<file path="src/rtl/sram_arb_pkg.sv">
// Shared constants for the SRAM arbiter/controller.
// Read latency is 2 cycles by default, 3 when SRAM_ARB_OUT_REG_EN is defined.
package sram_arb_pkg;
  localparam int MAX_PORTS   = 8;
  localparam int RD_LAT_BASE = 2;
  localparam int RD_LAT_REG  = 3;

  // Width of a port index; never narrower than one bit so single-port builds stay legal.
  function automatic int idx_w(input int n);
    return (n <= 1) ? 1 : $clog2(n);
  endfunction
endpackage

</file>
<file path="src/rtl/rr_arbiter.sv">
// Combinational round-robin arbiter: grants the first requester at or after ptr,
// wrapping modulo N. Emits a one-hot grant, the winner index and an any-grant flag.
module rr_arbiter
  import sram_arb_pkg::*;
#(
  parameter int N  = 2,
  parameter int IW = idx_w(N)
) (
  input  logic [N-1:0]  req,
  input  logic [IW-1:0] ptr,
  output logic [N-1:0]  gnt,
  output logic [IW-1:0] win,
  output logic          any
);

  // Scan N slots starting at ptr; the first requester found wins.
  always_comb begin
    int j;
    j   = 0;
    gnt = '0;
    win = '0;
    any = 1'b0;
    for (int k = 0; k < N; k++) begin
      j = int'(ptr) + k;
      if (j >= N) j = j - N;
      if (!any && req[j]) begin
        gnt[j] = 1'b1;
        win    = IW'(j);
        any    = 1'b1;
      end
    end
  end

endmodule

</file>
<file path="src/rtl/sram_arb_controller.sv">
// Multi-port SRAM controller: round-robin arbitration, registered SRAM command,
// read-tag pipeline routing read data back to the issuing port.
// Define SRAM_ARB_OUT_REG_EN to register rsp_valid/rsp_data (read latency 3 instead of 2).
module sram_arb_controller
  import sram_arb_pkg::*;
#(
  parameter int ADDR_WIDTH = 7,
  parameter int DATA_WIDTH = 32,
  parameter int NUM_PORTS  = 2
) (
  input  logic                            clock,
  input  logic                            reset,
  input  logic [NUM_PORTS-1:0]            req_valid,
  output logic [NUM_PORTS-1:0]            req_ready,
  input  logic [NUM_PORTS-1:0]            req_rw,
  input  logic [NUM_PORTS*ADDR_WIDTH-1:0] req_addr,
  input  logic [NUM_PORTS*DATA_WIDTH-1:0] req_write_data,
  output logic [NUM_PORTS-1:0]            rsp_valid,
  output logic [DATA_WIDTH-1:0]           rsp_data,
  input  logic [DATA_WIDTH-1:0]           sram_out_data,
  output logic                            sram_enable,
  output logic                            sram_rw,
  output logic [ADDR_WIDTH-1:0]           sram_addr,
  output logic [DATA_WIDTH-1:0]           sram_write_data
);

  localparam int IW = idx_w(NUM_PORTS);

  logic [NUM_PORTS-1:0]  gnt;
  logic [IW-1:0]         win;
  logic                  any;
  logic                  xfer;

  logic [IW-1:0]         rr_ptr_q, rr_ptr_d;
  logic                  sram_en_q, sram_en_d;
  logic                  sram_rw_q, sram_rw_d;
  logic [ADDR_WIDTH-1:0] sram_addr_q, sram_addr_d;
  logic [DATA_WIDTH-1:0] sram_wdata_q, sram_wdata_d;
  // Stage 0 lines up with the SRAM command, stage 1 with sram_out_data.
  logic [1:0]            vld_pipe_q, vld_pipe_d;
  logic [1:0][IW-1:0]    tag_pipe_q, tag_pipe_d;
  logic [NUM_PORTS-1:0]  rsp_vec;

  rr_arbiter #(.N(NUM_PORTS), .IW(IW)) u_arb (
    .req (req_valid),
    .ptr (rr_ptr_q),
    .gnt (gnt),
    .win (win),
    .any (any)
  );

  // Grants are suppressed during reset so nothing transfers on a reset edge.
  assign req_ready = reset ? '0 : gnt;
  assign xfer      = any & ~reset;

  // Next-state for pointer, SRAM command register and read-tag shift register.
  always_comb begin
    rr_ptr_d     = rr_ptr_q;
    sram_en_d    = xfer;
    sram_rw_d    = sram_rw_q;
    sram_addr_d  = sram_addr_q;
    sram_wdata_d = sram_wdata_q;
    if (xfer) begin
      rr_ptr_d     = (win == IW'(NUM_PORTS - 1)) ? '0 : win + IW'(1);
      sram_rw_d    = req_rw[win];
      sram_addr_d  = req_addr[int'(win)*ADDR_WIDTH +: ADDR_WIDTH];
      sram_wdata_d = req_write_data[int'(win)*DATA_WIDTH +: DATA_WIDTH];
    end
    vld_pipe_d    = {vld_pipe_q[0], xfer & ~req_rw[win]};
    tag_pipe_d[1] = tag_pipe_q[0];
    tag_pipe_d[0] = win;
  end

  // Controller state; reset also drops any reads still in flight.
  always_ff @(posedge clock) begin
    if (reset) begin
      rr_ptr_q     <= '0;
      sram_en_q    <= 1'b0;
      sram_rw_q    <= 1'b0;
      sram_addr_q  <= '0;
      sram_wdata_q <= '0;
      vld_pipe_q   <= '0;
      tag_pipe_q   <= '0;
    end else begin
      rr_ptr_q     <= rr_ptr_d;
      sram_en_q    <= sram_en_d;
      sram_rw_q    <= sram_rw_d;
      sram_addr_q  <= sram_addr_d;
      sram_wdata_q <= sram_wdata_d;
      vld_pipe_q   <= vld_pipe_d;
      tag_pipe_q   <= tag_pipe_d;
    end
  end

  assign sram_enable     = sram_en_q;
  assign sram_rw         = sram_rw_q;
  assign sram_addr       = sram_addr_q;
  assign sram_write_data = sram_wdata_q;

  // Decode the tag that is aligned with valid SRAM read data into a one-hot strobe.
  always_comb begin
    rsp_vec = '0;
    if (vld_pipe_q[1]) rsp_vec[tag_pipe_q[1]] = 1'b1;
  end

`ifdef SRAM_ARB_OUT_REG_EN
  logic [NUM_PORTS-1:0]  rsp_valid_q, rsp_valid_d;
  logic [DATA_WIDTH-1:0] rsp_data_q, rsp_data_d;

  // Capture read data only when a response is due; otherwise hold it steady.
  always_comb begin
    rsp_valid_d = rsp_vec;
    rsp_data_d  = vld_pipe_q[1] ? sram_out_data : rsp_data_q;
  end

  // Output register stage for the response.
  always_ff @(posedge clock) begin
    if (reset) begin
      rsp_valid_q <= '0;
      rsp_data_q  <= '0;
    end else begin
      rsp_valid_q <= rsp_valid_d;
      rsp_data_q  <= rsp_data_d;
    end
  end

  assign rsp_valid = rsp_valid_q;
  assign rsp_data  = rsp_data_q;
`else
  assign rsp_valid = rsp_vec;
  assign rsp_data  = sram_out_data;
`endif

endmodule

</file>
<file path="config.mk">
export PLATFORM = ihp-sg13g2
export DESIGN_NAME = sram_arb_controller
export DESIGN_NICKNAME = d
export VERILOG_FILES = /design/src/rtl/sram_arb_pkg.sv /design/src/rtl/rr_arbiter.sv /design/src/rtl/sram_arb_controller.sv
export SDC_FILE = /design/constraint.sdc
export NUM_CORES = 1
export LEC_CHECK = 0
export BUFFER_PORTS_ARGS = -buffer_cell sg13g2_buf_1
export CORE_UTILIZATION = 30
export DETAILED_ROUTE_END_ITERATION = 6
export GPL_TIMING_DRIVEN = 0
export MAX_ROUTING_LAYER = Metal4
export SLEW_MARGIN = 25
export SYNTH_ARGS = -nofsm -noshare
export SYNTH_HDL_FRONTEND = slang
export SYNTH_SLANG_ARGS = --single-unit
</file>
<file path="constraint.sdc">
create_clock -name clock -period 0.8 [get_ports clock]
set_input_delay 0.04 -clock clock [delete_from_list [all_inputs] [get_ports clock]]
set_output_delay 0.04 -clock clock [all_outputs]
set_load 0.05 [all_outputs]
</file>
<file path="ihp-sg13g2_excerpts/config.mk">
# From ihp-sg13g2/config.mk (excerpt)
# The design's config.mk overrides what is set with ?=.
export DONT_USE_CELLS += \
sg13g2_lgcp_1 \
sg13g2_sighold \
sg13g2_slgcp_1 \
sg13g2_dfrbp_2
export CORE_MARGIN ?= 17.5
export PLACE_DENSITY ?= 0.65
export MIN_ROUTING_LAYER    ?= Metal2
export MAX_ROUTING_LAYER    ?= Metal5
</file>
<file path="ihp-sg13g2_excerpts/tech.lef">
# From ihp-sg13g2/lef/sg13g2_tech.lef (excerpt)
LAYER Metal2
  TYPE ROUTING ;
  DIRECTION VERTICAL ;
  PITCH 0.48 ;
  WIDTH 0.20 ;
END Metal2
LAYER Metal3
  TYPE ROUTING ;
  DIRECTION HORIZONTAL ;
  PITCH 0.42 ;
  WIDTH 0.20 ;
END Metal3
LAYER Metal4
  TYPE ROUTING ;
  DIRECTION VERTICAL ;
  PITCH 0.48 ;
  WIDTH 0.20 ;
END Metal4
LAYER Metal5
  TYPE ROUTING ;
  DIRECTION HORIZONTAL ;
  PITCH 0.42 ;
  WIDTH 0.20 ;
END Metal5
# From ihp-sg13g2/lef/sg13g2_stdcell.lef (excerpt)
SITE CoreSite
  CLASS CORE ;
  SIZE 0.48 BY 3.78 ;
END CoreSite
</file>
<file path="ihp-sg13g2_excerpts/setRC.tcl">
# From ihp-sg13g2/setRC.tcl (excerpt)
# Resistance in kohm and capacitance in pF, per um of wire. Final timing uses extracted values instead.
set_layer_rc -layer Metal2 -resistance 2.53519E-03 -capacitance 1.69121E-04
set_layer_rc -layer Metal3 -resistance 1.54329E-03 -capacitance 1.82832E-04
set_layer_rc -layer Metal4 -resistance 6.31424E-04 -capacitance 1.66454E-04
set_layer_rc -layer Metal5 -resistance 6.84051E-04 -capacitance 8.57431E-05
set_wire_rc -signal -resistance 2.07259E-03 -capacitance 1.73072E-04
set_wire_rc -clock -resistance 2.48603E-03 -capacitance 1.44812E-04
</file>
<file path="ihp-sg13g2_excerpts/cells.lib">
/* Parts of the Liberty data used for synthesis and timing (excerpt, values as in the source).
   Cells: for some kinds of gate, the type with the most total area after synthesis of run 1. It
   also covers part of the worst setup path after layout of run 1. Some of that path's arcs have
   their delay table, in full. The other tables are samples, cut to their first index points.
   Everything else is left out. */
/* ihp-sg13g2/lib/sg13g2_stdcell_typ_1p20V_25C.lib */
library (sg13g2_stdcell_typ_1p20V_25C) {
  delay_model : table_lookup;
  capacitive_load_unit (1,pf);
  leakage_power_unit : "1pW";
  time_unit : "1ns";
  voltage_unit : "1V";
  nom_temperature : 25;
  nom_voltage : 1.2;
  operating_conditions (sg13g2_stdcell_typ_1p20V_25C) {
    process : 1;
    temperature : 25;
    voltage : 1.2;
  }
  lu_table_template (TIMING_DELAY_7x7ds1) {
    variable_1 : input_net_transition;
    variable_2 : total_output_net_capacitance;
  }
  power_lut_template (passive_POWER_7x1ds1) {
    variable_1 : input_transition_time;
  }
  cell (sg13g2_buf_1) {
    area : 7.2576;
    cell_leakage_power : 110.317;
    pin (X) {
      direction : "output";
      function : "A";
    }
    pin (A) {
      direction : "input";
      capacitance : 0.00226339;
      rise_capacitance : 0.00229273;
      fall_capacitance : 0.00223405;
    }
  }
  cell (sg13g2_buf_16) {
    area : 45.36;
    pin (X) {
      direction : "output";
      function : "A";
      timing () {
        related_pin : "A";
        timing_sense : positive_unate;
        timing_type : combinational;
        cell_fall (TIMING_DELAY_7x7ds1) {
          index_1 ("0.0186, 0.0966, 0.174, 0.3294, 0.6408, 1.263, 2.5074");
          index_2 ("0.001, 0.3744, 0.624, 1.0368, 1.728, 2.88, 4.8");
          values ( \
            "0.0631229, 0.12956, 0.165312, 0.223308, 0.320019, 0.480939, 0.749005", \
            "0.100157, 0.167888, 0.203552, 0.261638, 0.358405, 0.519348, 0.78702", \
            "0.124746, 0.194519, 0.230303, 0.288416, 0.385101, 0.546034, 0.813954", \
            "0.160312, 0.234926, 0.270804, 0.328902, 0.425571, 0.586231, 0.854067", \
            "0.208986, 0.292811, 0.329244, 0.386726, 0.482565, 0.643289, 0.910704", \
            "0.26891, 0.367907, 0.406347, 0.464199, 0.560185, 0.719694, 0.985989", \
            "0.346639, 0.465055, 0.50836, 0.569306, 0.66554, 0.826143, 1.0922" \
          );
        }
      }
    }
    pin (A) {
      direction : "input";
      capacitance : 0.0170499;
      rise_capacitance : 0.0173358;
      fall_capacitance : 0.016764;
    }
  }
  cell (sg13g2_dfrbpq_1) {
    area : 48.9888;
    cell_leakage_power : 510.516;
    pin (Q) {
      direction : "output";
      function : "IQ";
    }
    pin (CLK) {
      direction : "input";
      capacitance : 0.00276968;
      rise_capacitance : 0.00296935;
      fall_capacitance : 0.00253673;
      internal_power () {
        rise_power (passive_POWER_7x1ds1) {
          index_1 ("0.0186, 0.0966, 0.174");
          values ( \
            "0.0110468, 0.0106605, 0.0106869" \
          );
        }
      }
    }
    pin (D) {
      direction : "input";
      capacitance : 0.00141962;
      rise_capacitance : 0.00140953;
      fall_capacitance : 0.00142972;
    }
    pin (RESET_B) {
      direction : "input";
      capacitance : 0.00508666;
      rise_capacitance : 0.00509659;
      fall_capacitance : 0.00507838;
    }
    ff (IQ,IQN) {
      clear : "RESET_B'";
      clocked_on : "CLK";
      next_state : "D";
    }
  }
  cell (sg13g2_dfrbpq_2) {
    area : 50.8032;
    pin (Q) {
      direction : "output";
      function : "IQ";
      timing () {
        related_pin : "CLK";
        timing_sense : non_unate;
        timing_type : rising_edge;
        cell_fall (TIMING_DELAY_7x7ds1) {
          index_1 ("0.0186, 0.0966, 0.174, 0.3294, 0.6408, 1.263, 2.5074");
          index_2 ("0.001, 0.0468, 0.078, 0.1296, 0.216, 0.36, 0.6");
          values ( \
            "0.166796, 0.229169, 0.264228, 0.321604, 0.417295, 0.576601, 0.841756", \
            "0.204373, 0.266674, 0.301771, 0.359087, 0.454836, 0.614001, 0.879566", \
            "0.229688, 0.291984, 0.327085, 0.384473, 0.480137, 0.639458, 0.904642", \
            "0.266348, 0.328652, 0.363775, 0.42114, 0.516847, 0.676008, 0.941281", \
            "0.317347, 0.379652, 0.414753, 0.472102, 0.567793, 0.727, 0.992259", \
            "0.386113, 0.448498, 0.483598, 0.540978, 0.636648, 0.795895, 1.06114", \
            "0.47277, 0.535037, 0.570129, 0.627507, 0.723248, 0.882508, 1.14765" \
          );
        }
      }
    }
    pin (CLK) {
      direction : "input";
      capacitance : 0.00277906;
      rise_capacitance : 0.00297907;
      fall_capacitance : 0.00254571;
    }
    pin (D) {
      direction : "input";
      capacitance : 0.00142328;
      rise_capacitance : 0.00141333;
      fall_capacitance : 0.00143324;
    }
    pin (RESET_B) {
      direction : "input";
      capacitance : 0.00513072;
      rise_capacitance : 0.00514108;
      fall_capacitance : 0.00512209;
    }
    ff (IQ,IQN) {
      clear : "RESET_B'";
      clocked_on : "CLK";
      next_state : "D";
    }
  }
  cell (sg13g2_nand3_1) {
    area : 9.072;
    cell_leakage_power : 87.1848;
    pin (Y) {
      direction : "output";
      function : "!(A*B*C)";
      timing () {
        related_pin : "A";
        timing_sense : negative_unate;
        timing_type : combinational;
        cell_fall (TIMING_DELAY_7x7ds1) {
          index_1 ("0.0186, 0.0966, 0.174, 0.3294, 0.6408, 1.263, 2.5074");
          index_2 ("0.001, 0.0234, 0.039, 0.0648, 0.108, 0.18, 0.3");
          values ( \
            "0.0439296, 0.180243, 0.273306, 0.426913, 0.684112, 1.11264, 1.82685", \
            "0.0694206, 0.217081, 0.310674, 0.464647, 0.722055, 1.15111, 1.86538", \
            "0.0856332, 0.252329, 0.347774, 0.502035, 0.759518, 1.18809, 1.90242", \
            "0.108146, 0.311207, 0.416124, 0.575859, 0.834069, 1.2623, 1.97746", \
            "0.140848, 0.401689, 0.527262, 0.708536, 0.98259, 1.41476, 2.12781", \
            "0.187646, 0.531913, 0.692326, 0.915855, 1.23504, 1.70455, 2.43509", \
            "0.254861, 0.712685, 0.926169, 1.21319, 1.61689, 2.17871, 2.99382" \
          );
        }
      }
    }
    pin (A) {
      direction : "input";
      capacitance : 0.00287977;
      rise_capacitance : 0.00291574;
      fall_capacitance : 0.0028438;
    }
    pin (B) {
      direction : "input";
      capacitance : 0.00300949;
      rise_capacitance : 0.00311491;
      fall_capacitance : 0.00290407;
    }
    pin (C) {
      direction : "input";
      capacitance : 0.00297917;
      rise_capacitance : 0.00310025;
      fall_capacitance : 0.00285809;
    }
  }
}
</file>
Use of the excerpt's cells after synthesis of run 1
- instances and area (library cell ; count ; area (um2)):
    dfrbpq_1 ; 46 ; 2253.5
    nand3_1 ; 117 ; 1061.4
    buf_1 ; 43 ; 312.1
    types not in the excerpt (13) ; 76 ; 640.4
    all cells ; 282 ; 4267.4

Cell delays on the worst setup path of the routed design of run 1
Extracted parasitics: loads include the wires, and delays are computed at the effective capacitance, not at the whole load.
- path kind: register to register
- launch clock arrival: 0.2284 ns
- arc by arc (library cell ; pins ; edge in and out ; wire delay to the input (ns) ; input slew (ns) ; load capacitance (pF) ; cell delay (ns)):
    dfrbpq_2 ; CLK to Q ; rise to fall ; 0.0000 ; 0.0439 ; 0.0149 ; 0.1979
    nand2b_2 ; A_N to Y ; fall to fall ; 0.0002 ; 0.0359 ; 0.0146 ; 0.1234
    buf_8 ; A to X ; fall to fall ; 0.0003 ; 0.0696 ; 0.0502 ; 0.1047
    buf_16 ; A to X ; fall to fall ; 0.0004 ; 0.0344 ; 0.0408 ; 0.0775
    buf_16 ; A to X ; fall to fall ; 0.0012 ; 0.0238 ; 0.0261 ; 0.0700
    buf_16 ; A to X ; fall to fall ; 0.0007 ; 0.0210 ; 0.0312 ; 0.0696
    buf_16 ; A to X ; fall to fall ; 0.0005 ; 0.0217 ; 0.0400 ; 0.0714
    nand3_1 ; A to Y ; fall to rise ; 0.0007 ; 0.0232 ; 0.0038 ; 0.0351
    nand3_1 ; A to Y ; rise to fall ; 0.0000 ; 0.0566 ; 0.0059 ; 0.0872
- data arrival time: 1.0691 ns
- data required time: 0.9042 ns
- setup slack: -0.1649 ns

==> flow_metrics.py, run 1 <==
metrics = {
    "run_status": {
        "outcome": "finished with violations",
        "violations": "negative setup slack",
    },
    "worst_setup_path": {
        "critical_path_class": "flop to flop",
        "crit_buf_inv": 5,
        "critical-path-max-stage-delay_ns": 0.20,
        "cp_common_cell": "buf_16",
        "crit_required_ns": 0.90,
        "crit_path_end_kind": "flop",
        "crit_arrival_ns": 1.07,
        "worstSetupStartpointType": "flop",
        "worstPathCellList": "nand2b_2 > buf_8 > buf_16 > buf_16 > buf_16 > buf_16 > nand3_1 > nand3_1",
        "cp_max_fo": 8,
        "cp_slowest_cell": "dfrbpq_2",
        "crit_family": "buffers and inverters",
    },
    "global_route": {
        "grt_pass1_wl_mm": 22.7,
        "grt_pass1_vias": 3114,
        "antenna_found_initial": 0,
        "gr-total-overflow": 0,
        "track_usage_pct": 12.0,
        "grt_max_degree": 9,
    },
    "yosys": {
        "synthSimpleGateAreaFrac_pct": 35.5,
        "synth_top_area_cell": "dfrbpq_1",
        "seq_area_frac_synth_pct": 52.8,
        "synth_most_common_cell": "nand3_1",
        "yosys.area_share.xor_xnor_pct": 0,
        "synth.area.mux_share_pct": 0,
        "synth_comb_area_leader": "simple AND/OR/NAND/NOR gates",
        "synthFlopType": "dfrbpq_1",
        "synth_area_per_cell_um2": 15.1,
        "postSynthCellCount": 282,
        "synth_common_cells": "nand3_1, dfrbpq_1, buf_1, nand2_1, buf_2",
        "synth-seq-cells": 46,
        "syn_area_mm2": 0.00427,
        "yosysUniqueCellTypes": 16,
        "synth_top_cell_area_share_pct": 52.8,
        "synth_compound_area_share_pct": 0.679,
        "yosysWarnings": 1,
        "synthTopCellsByArea": "dfrbpq_1, nand3_1, buf_1, nand2_1, buf_2",
    },
    "detailed_routing": {
        "via_per_inst": 4.98,
        "drt_wl_total_mm": 15.6,
        "wl_per_cell_um": 25.9,
        "drc_errors": 0,
        "first_pass_iters": 4,
        "antenna_left": 0,
        "routed-via-count": 3010,
        "drt-initial-drc-count": 180,
    },
    "power_and_ir_drop": {
        "leakage_nw": 438,
        "power_density_mw_per_mm2": 718,
        "power_mw": 5.80,
        "ir_drop_mv": 9.84,
    },
    "sta": {
        "drv_fanout": 0,
        "fin_skew_ns": 0.00544,
        "layout_min_cycle_time_ns": 0.965,
        "rsz0062_at_grt": "yes",
        "final.setup.worst_slack_ns": -0.165,
        "timing.hold.ws_ns": 0.00697,
        "fmax_mhz": 1040,
        "hold_viol_final": 0,
        "worstMarginPinSlew_ns": 0.243,
        "post-route-period-util_pct": 121,
        "slew_viol_final": 0,
        "setup_viol": 43,
        "slew_headroom_pct": 90.3,
    },
    "layout": {
        "nNetsFinal": 720,
        "drive_above_1_share_pct": 10.1,
        "seq_area_mm2": 0.00226,
        "nFillCells": 736,
        "multi_input_area_mm2": 0.00155,
        "area_growth_pct": 89.3,
        "diodes": 0,
        "final_area_mm2": 0.00808,
        "final_core_util_pct": 58.2,
    },
    "floorplanning": {
        "num_io_pins": 193,
        "die_x_um": 154,
        "num_tap_cells": 0,
        "coreArea_mm2": 0.0139,
        "start_util_pct": 30.7,
        "die-area_mm2": 0.0238,
        "fp.dieH_um": 154,
        "num_rows": 31,
    },
    "cts": {
        "numCtsBuffers": 9,
        "clkLatencyLatePin_ns": 0.23,
        "htree_levels": 3,
        "clk_pin_slew_worst_paths_ns": 0.05,
        "cts_tree": "done",
        "clock_sinks": 46,
        "clk_path_buf_depth": 2,
        "cts_root_buf": "buf_4",
    },
    "placement": {
        "numPortBuffers": 159,
        "placed_area_mm2": 0.00590,
        "place.gp.congestion": 0.820,
        "hpwlAfterDp_mm": 11.2,
    },
    "flow_run": {
        "max-cap-violations": 0,
    },
    "worst_hold_path": {
        "hold_class": "input port to flop",
    },
}
## area by class of cell
type / instances / share of cell area [%]
plain buffers: 54 / 7.41
clock buffers: 9 / 1.62
clock inverters: 2 / 0.135
inverters: 1 / 0.0674
multi-input cells: 178 / 19.2
flip-flops and latches: 46 / 27.9
tie cells: 46 / 4.13
repair buffers: 268 / 39.5
## logic make-up (layout without fill, tap and decap cells)
family          after synthesis  in the layout
other cells                   1             46
compound gates                3              3
simple gates                175            175
buf+inv                      57            334
flops                        46             46
## worst min-delay path, cell delays in order
cell and delay [ns]:
buf_1 0.06, nand3_1 0.04, nand3_1 0.07
## repair_timing
| item | in CTS | in global routing |
|---|---|---|
| hold endpoints to repair | 38 | 2 |
| pin swaps | 13 | 32 |
| hold buffers | 65 | 2 |
| resized for setup | 67 | 26 |
| endpoints found under the setup margin | 40 | 46 |
| setup buffers | 14 | 10 |
## final timing paths
| path | slack [ns] | endpoint | depth (start not counted) | start |
|---|---|---|---|---|
| min reg2reg | 0.27 | tag_pipe_q[1]$_SDFF_PP0_ | 1 | tag_pipe_d[1]$_SDFF_PP0_ |
| max | -0.16 | sram_write_data[14]$_SDFFE_PP0P_ | 8 | rr_ptr_q$_SDFFE_PP0P_ |
| min | 0.007 | sram_write_data[7]$_SDFFE_PP0P_ | 3 | req_write_data[7] |
| max reg2reg | -0.16 | sram_write_data[14]$_SDFFE_PP0P_ | 8 | rr_ptr_q$_SDFFE_PP0P_ |
## report_power, final
part	internal, mW	switching (mW)
Sequential	3.30	0.0506
Clock	0.422	0.522
Combinational	0.699	0.803
Total	4.42	1.38
## through the flow
step	instances	worst slack [ns]	TNS, ns
after floorplan	327	0.0385	0
after global placement	486	-0.184	-4.08
after detailed placement	507	-0.340	-10.20
after CTS	597	-0.200	-5.21
after global routing	604	-0.225	-7.06
final	604	-0.165	-5.07
## registers in the layout, summed over array words and instances (netlist names)
signal	flops
vld_pipe_q	2
tag_pipe_d	1
tag_pipe_q	1
sram_write_data	32
sram_rw	1
sram_addr	7
sram_enable	1
rr_ptr_q	1
## routing by layer
| layer | vias to the layer above | share of wire (%) | wire length, um | global-route usage [%] |
|---|---|---|---|---|
| Metal1 | 1562 | - | - | - |
| Metal2 | 1383 | 54 | 8450 | 22.3 |
| Metal3 | 65 | 44 | 6890 | 13.2 |
| Metal4 | 0 | 1.9 | 299 | 0.0770 |
| Metal5 | - | 0 | 0 | - |
## cell usage in the layout, fill, tap and decap left out, types with 2 or more instances in the layout
cell / netlist / routed
buf_1: 43 / 207
nand3_1: 117 / 117
dlygate4sd3_1: 0 / 67
tiehi: 1 / 46
dfrbpq_1: 46 / 45
nand2_1: 40 / 39
buf_8: 1 / 16
buf_2: 10 / 15
buf_16: 0 / 14
buf_4: 2 / 12
nor2b_1: 7 / 7
and2_1: 5 / 5
nor2_1: 3 / 3
inv_1: 1 / 3
a21oi_1: 2 / 2
(Power assumes the default switching activity.)
==> run 2, diff against run 1 <==
Settings changed: CORE_MARGIN from default to 25.
==> flow_metrics.py, run 2 (synthesized netlist as in run 1, its figures left out) <==
metrics = {
    "sta": {
        "hold_viol_final": 0,
        "rsz0062_at_grt": "yes",
        "setup_viol": 43,
        "timing.hold.ws_ns": 0.0422,
        "fmax_mhz": 1020,
        "final.setup.worst_slack_ns": -0.180,
        "drv_fanout": 0,
        "layout_min_cycle_time_ns": 0.980,
        "slew_viol_final": 0,
        "slew_headroom_pct": 90.0,
        "post-route-period-util_pct": 122,
        "fin_skew_ns": 0.00563,
        "worstMarginPinSlew_ns": 0.252,
    },
    "worst_setup_path": {
        "crit_required_ns": 0.91,
        "crit_buf_inv": 5,
        "crit_path_end_kind": "flop",
        "critical_path_class": "flop to flop",
        "reg2reg_depth": 8,
        "cp_slowest_cell": "dfrbpq_2",
        "reg2reg_slack_ns": -0.18,
        "crit_family": "buffers and inverters",
        "worstPathCellList": "buf_2 > nand2_2 > buf_1 > buf_8 > buf_2 > buf_8 > nand3_1 > nand3_1",
        "rr_startpoint": "rr_ptr_q$_SDFFE_PP0P_",
        "r2r-end": "sram_write_data[7]$_SDFFE_PP0P_",
        "crit_arrival_ns": 1.09,
        "worstSetupStartpointType": "flop",
        "critical-path-max-stage-delay_ns": 0.20,
        "cp_max_fo": 8,
    },
    "cts": {
        "clk_path_buf_depth": 2,
        "htree_levels": 3,
        "numCtsBuffers": 9,
        "cts_tree": "done",
        "clk_pin_slew_worst_paths_ns": 0.05,
        "clock_sinks": 46,
        "cts_root_buf": "buf_4",
        "clkLatencyLatePin_ns": 0.24,
    },
    "global_route": {
        "grt_max_degree": 9,
        "grt_pass1_vias": 3174,
        "gr-total-overflow": 0,
        "track_usage_pct": 11.2,
        "antenna_found_initial": 0,
        "grt_pass1_wl_mm": 25.0,
    },
    "placement": {
        "hpwlAfterDp_mm": 12.6,
        "place.gp.congestion": 0.760,
        "numPortBuffers": 159,
    },
    "layout": {
        "layout_common_cells": "buf_1, nand3_1, dlygate4sd3_1, tiehi, dfrbpq_1",
        "drive_above_1_share_pct": 9.95,
        "final_core_util_pct": 58.5,
        "diodes": 0,
        "mostFrequentLayoutCell": "buf_1",
        "nFillCells": 736,
        "area_growth_pct": 90.3,
        "largest_reg_flops": 32,
        "nNetsFinal": 729,
    },
    "run_status": {
        "violations": "negative setup slack",
        "outcome": "finished with violations",
    },
    "detailed_routing": {
        "drc_errors": 0,
        "routed-via-count": 3093,
        "drt-initial-drc-count": 217,
        "via_per_inst": 5.05,
        "antenna_left": 0,
        "drt_wl_total_mm": 17.4,
        "first_pass_iters": 4,
        "wl_per_cell_um": 28.4,
    },
    "floorplanning": {
        "coreArea_mm2": 0.0139,
        "die-area_mm2": 0.0287,
        "num_rows": 31,
        "num_io_pins": 193,
        "die_x_um": 169,
        "num_tap_cells": 0,
        "fp.dieH_um": 169,
        "start_util_pct": 30.7,
    },
    "worst_hold_path": {
        "whs_path_depth": 3,
        "min_to": "sram_write_data[7]$_SDFFE_PP0P_",
        "hp-start": "req_write_data[7]",
        "hold_class": "input port to flop",
    },
    "power_and_ir_drop": {
        "p_comb_share_pct": 25.8,
        "clkPwrFrac_pct": 16.4,
        "ir_drop_mv": 9.64,
        "leakage_nw": 434,
        "intPower_mw": 4.41,
        "power_mw": 5.80,
        "switching_share_pct": 23.9,
        "power_density_mw_per_mm2": 713,
        "p_seq_share_pct": 57.8,
        "p_switching_mw": 1.39,
    },
    "flow_run": {
        "max-cap-violations": 0,
    },
}
run 2: per-layer routing:
layer	wire, um	vias up	GRT usage, %
Metal5	0	-	-
Metal4	795	0	0.394
Metal3	7170	121	11.8
Metal2	9450	1390	21.4
Metal1	-	1582	-
run 2: how the worst max path moves through the flow:
| stage | cells past startpoint | end | start | slack [ns] |
|---|---|---|---|---|
| 3_3_place_gp | 5 | req_ready[1] | rr_ptr_q$_SDFFE_PP0P_ | -0.19 |
| 6_report | 8 | sram_write_data[7]$_SDFFE_PP0P_ | rr_ptr_q$_SDFFE_PP0P_ | -0.18 |
| 2_1_floorplan | 4 | req_ready[1] | rr_ptr_q$_SDFFE_PP0P_ | 0.04 |
| 4_1_cts | 6 | req_ready[1] | rr_ptr_q$_SDFFE_PP0P_ | -0.21 |
| 5_1_grt | 8 | sram_write_data[7]$_SDFFE_PP0P_ | rr_ptr_q$_SDFFE_PP0P_ | -0.22 |
| 3_5_place_dp | 8 | req_ready[0] | reset | -0.34 |
run 2: stage by stage:
stage                     instance area (um^2)  worst slack (ns)  setup TNS (ns)  cells
final                                     8120            -0.180           -5.11    613
after detailed placement                  5900            -0.341          -10.17    507
after CTS                                 7750            -0.207           -5.10    605
after floorplan                           4590            0.0385               0    327
after global placement                    5750            -0.187           -3.91    486
after global routing                      8120            -0.221           -7.39    613
run 2: area by class of cell:
| class | count | area (um^2) | area share [%] |
|---|---|---|---|
| Inverter | 1 | 5.44 | 0.0670 |
| Tie cell | 46 | 334 | 4.11 |
| Clock inverter | 2 | 10.9 | 0.134 |
| Timing Repair Buffer | 277 | 3220 | 39.7 |
| Buffer | 54 | 606 | 7.46 |
| Sequential cell | 46 | 2260 | 27.8 |
| Multi-Input combinational cell | 178 | 1560 | 19.2 |
| Clock buffer | 9 | 131 | 1.61 |
run 2: power groups by stage:
stage / sequential, mW / combinational (mW) / clock (mW)
floorplan: 3.64 / 0.404 / 0
global route: 3.36 / 1.59 / 1.09
detailed placement: 3.39 / 1.00 / 0
finish: 3.35 / 1.50 / 0.948
global placement: 3.38 / 0.965 / 0
CTS: 3.35 / 1.38 / 1.01
run 2: worst register-to-register path, stage delays in order, from the launching register on:
cell      delay [ns]
dfrbpq_2        0.20
buf_2           0.08
nand2_2         0.07
buf_1           0.10
buf_8           0.09
buf_2           0.09
buf_8           0.09
nand3_1         0.05
nand3_1         0.10
run 2: repair_timing:
action,CTS,global route
hold buffers,75,3
setup buffers,13,10
resized for setup,59,34
pin swaps,3,23
endpoints found under the hold margin,40,3
setup endpoints to repair,41,46
==> run 3, diff against run 2 <==
Settings changed: ABC_AREA from default to 1.
==> flow_metrics.py, run 3 <==
metrics = {
    "global_route": {
        "gr-total-overflow": 0,
        "grt_max_degree": 9,
        "track_usage_pct": 9.29,
        "antenna_found_initial": 0,
        "grt_pass1_vias": 3026,
        "grt_pass1_wl_mm": 22.5,
    },
    "sta": {
        "drv_fanout": 0,
        "worstMarginPinSlew_ns": 0.249,
        "fmax_mhz": 1040,
        "slew_viol_final": 0,
        "final.setup.worst_slack_ns": -0.163,
        "rsz0062_at_grt": "yes",
        "hold_viol_final": 0,
        "fin_skew_ns": 0.00379,
        "layout_min_cycle_time_ns": 0.963,
        "post-route-period-util_pct": 120,
        "setup_viol": 42,
        "slew_headroom_pct": 90.1,
        "timing.hold.ws_ns": 0.0324,
    },
    "detailed_routing": {
        "drt_wl_total_mm": 15.7,
        "wl_metal3_mm": 6.93,
        "routed-via-count": 2714,
        "metal4_wirelength_um": 170,
        "antenna_left": 0,
        "drc_errors": 0,
        "wl_metal2_mm": 8.60,
        "top_layer_used": "Metal4",
        "drt-initial-drc-count": 82,
        "first_pass_iters": 4,
        "wl_per_cell_um": 25.5,
        "via_per_inst": 4.41,
    },
    "floorplanning": {
        "die_x_um": 178,
        "start_util_pct": 30.9,
        "num_rows": 33,
        "fp.dieH_um": 178,
        "num_tap_cells": 0,
        "die-area_mm2": 0.0317,
        "coreArea_mm2": 0.0159,
        "num_io_pins": 193,
    },
    "layout": {
        "drive_above_1_share_pct": 11.4,
        "mostFrequentLayoutCell": "buf_1",
        "largest_reg_flops": 32,
        "fin_cells": 616,
        "area_growth_pct": 48.9,
        "nNetsFinal": 732,
        "final_area_mm2": 0.00731,
        "layout_common_cells": "buf_1, nand2_1, nand3_1, tiehi, dfrbpq_1",
        "diodes": 0,
    },
    "yosys": {
        "syn_area_mm2": 0.00491,
        "synth-seq-cells": 46,
        "synth_top_cell_area_share_pct": 45.9,
        "synthFlopType": "dfrbpq_1",
        "postSynthCellCount": 361,
        "yosysUniqueCellTypes": 19,
        "synth_most_common_cell": "nand2_1",
        "synth_common_cells": "nand2_1, nand3_1, dfrbpq_1, inv_1, nand2b_1",
        "synth_area_per_cell_um2": 13.6,
        "synth_top_area_cell": "dfrbpq_1",
        "synthTopCellsByArea": "dfrbpq_1, nand3_1, nand2_1, nand2b_1, buf_1",
        "yosysWarnings": 1,
        "seq_area_frac_synth_pct": 45.9,
    },
    "worst_setup_path": {
        "cp_common_cell": "buf_16",
        "cp_slowest_cell": "dfrbpq_2",
        "worstSetupStartpointType": "flop",
        "crit_required_ns": 0.91,
        "crit_arrival_ns": 1.08,
        "crit_path_end_kind": "flop",
        "critical_path_class": "flop to flop",
        "cp_max_fo": 8,
        "worstPathCellList": "nand2_2 > buf_2 > nand2_2 > buf_8 > buf_16 > buf_16 > buf_16 > nand2b_1 > nand3_1 > nand2_1",
        "critical-path-max-stage-delay_ns": 0.19,
    },
    "cts": {
        "clock_sinks": 46,
        "htree_levels": 3,
        "numCtsBuffers": 9,
        "clk_pin_slew_worst_paths_ns": 0.05,
        "clk_path_buf_depth": 2,
        "cts_root_buf": "buf_4",
        "cts_tree": "done",
        "clkLatencyLatePin_ns": 0.23,
    },
    "run_status": {
        "outcome": "finished with violations",
        "violations": "negative setup slack",
    },
    "power_and_ir_drop": {
        "power_mw": 5.72,
        "ir_drop_mv": 33.5,
        "power_density_mw_per_mm2": 783,
        "leakage_nw": 571,
    },
    "placement": {
        "numPortBuffers": 160,
        "hpwlAfterDp_mm": 13.5,
        "place.gp.congestion": 0.765,
        "placed_area_mm2": 0.00654,
        "dp_cells": 586,
    },
    "flow_run": {
        "max-cap-violations": 0,
    },
    "worst_hold_path": {
        "hold_class": "input port to flop",
    },
}
==> run 3: cell count changes in the layout (fill, tap and decap cells not counted), sizes merged <==
cell / before / now
buf: 262 / 259
nand2b: 2 / 40
nand3: 117 / 79
and2: 5 / 0
nor2b: 7 / 5
inv: 3 / 46
dlygate4sd3: 78 / 1
a22oi: 1 / 0
nand2: 40 / 88
==> run 3: path summary, 6_finish.rpt <==
kind	start	endpoint	slack [ns]	cells past startpoint
worst min register to register	tag_pipe_d[1]$_SDFF_PP0_	tag_pipe_q[1]$_SDFF_PP0_	0.26	1
worst min-delay path	req_rw[0]	vld_pipe_q[0]$_SDFF_PP0_	0.03	3
worst max-delay path	rr_ptr_q$_SDFFE_PP0P_	sram_write_data[25]$_SDFFE_PP0P_	-0.16	10
worst max register to register	rr_ptr_q$_SDFFE_PP0P_	sram_write_data[25]$_SDFFE_PP0P_	-0.16	10
==> run 3: cell type report <==
type                       instances  area [um^2]
inverter                          44          252
multi-input combinational        218         1870
timing repair buffer             201         1820
sequential                        46         2260
fill                            1022         8560
tie                               46          334
clock buffer                       9          131
clock inverter                     2         10.9
buffer                            50          635
==> run 3: routing by layer <==
metal | up-vias | global-route usage, %
Metal5 | - | -
Metal4 | 0 | 0.0576
Metal3 | 33 | 10.8
Metal2 | 1096 | 16.6
Metal1 | 1585 | -
==> run 3: cells by family (layout without fill, tap and decap cells) <==
kind of cell / count (synthesis) / in the layout / share of synthesized area, %
flops: 46 / 46 / 45.9
other cells: 1 / 46 / 0.148
buf+inv: 96 / 306 / 16.5
compound gates: 2 / 2 / 0.481
simple gates: 216 / 216 / 37.0
==> run 3: through the flow <==
stage	worst slack, ns	utilization, %	setup TNS [ns]
3_5_place_dp	-0.492	41.2	-12.34
5_1_grt	-0.220	46.0	-6.87
3_3_place_gp	-0.127	40.3	-3.27
6_report	-0.163	46.0	-4.23
4_1_cts	-0.163	45.6	-4.15
2_1_floorplan	0.0668	-	0
==> run 3: worst max-delay path: cells and delay by family (launching register included) <==
family	cells	cell delay, ns
flip-flops	1	0.19
AND/OR/NAND/NOR	5	0.27
buffers and inverters	5	0.39
==> run 3: report_power, final <==
group          total (mW)  switching (mW)  internal [mW]
combinational        1.41           0.865          0.548
sequential           3.37          0.0524           3.32
clock               0.934           0.512          0.421
==> run 3: timing repair <==
action	CTS	global route
hold buffers	1	0
setup buffers	21	3
endpoints found under the hold margin	3	0
resized for setup	57	14
pin swaps	4	3
setup endpoints to repair	42	46
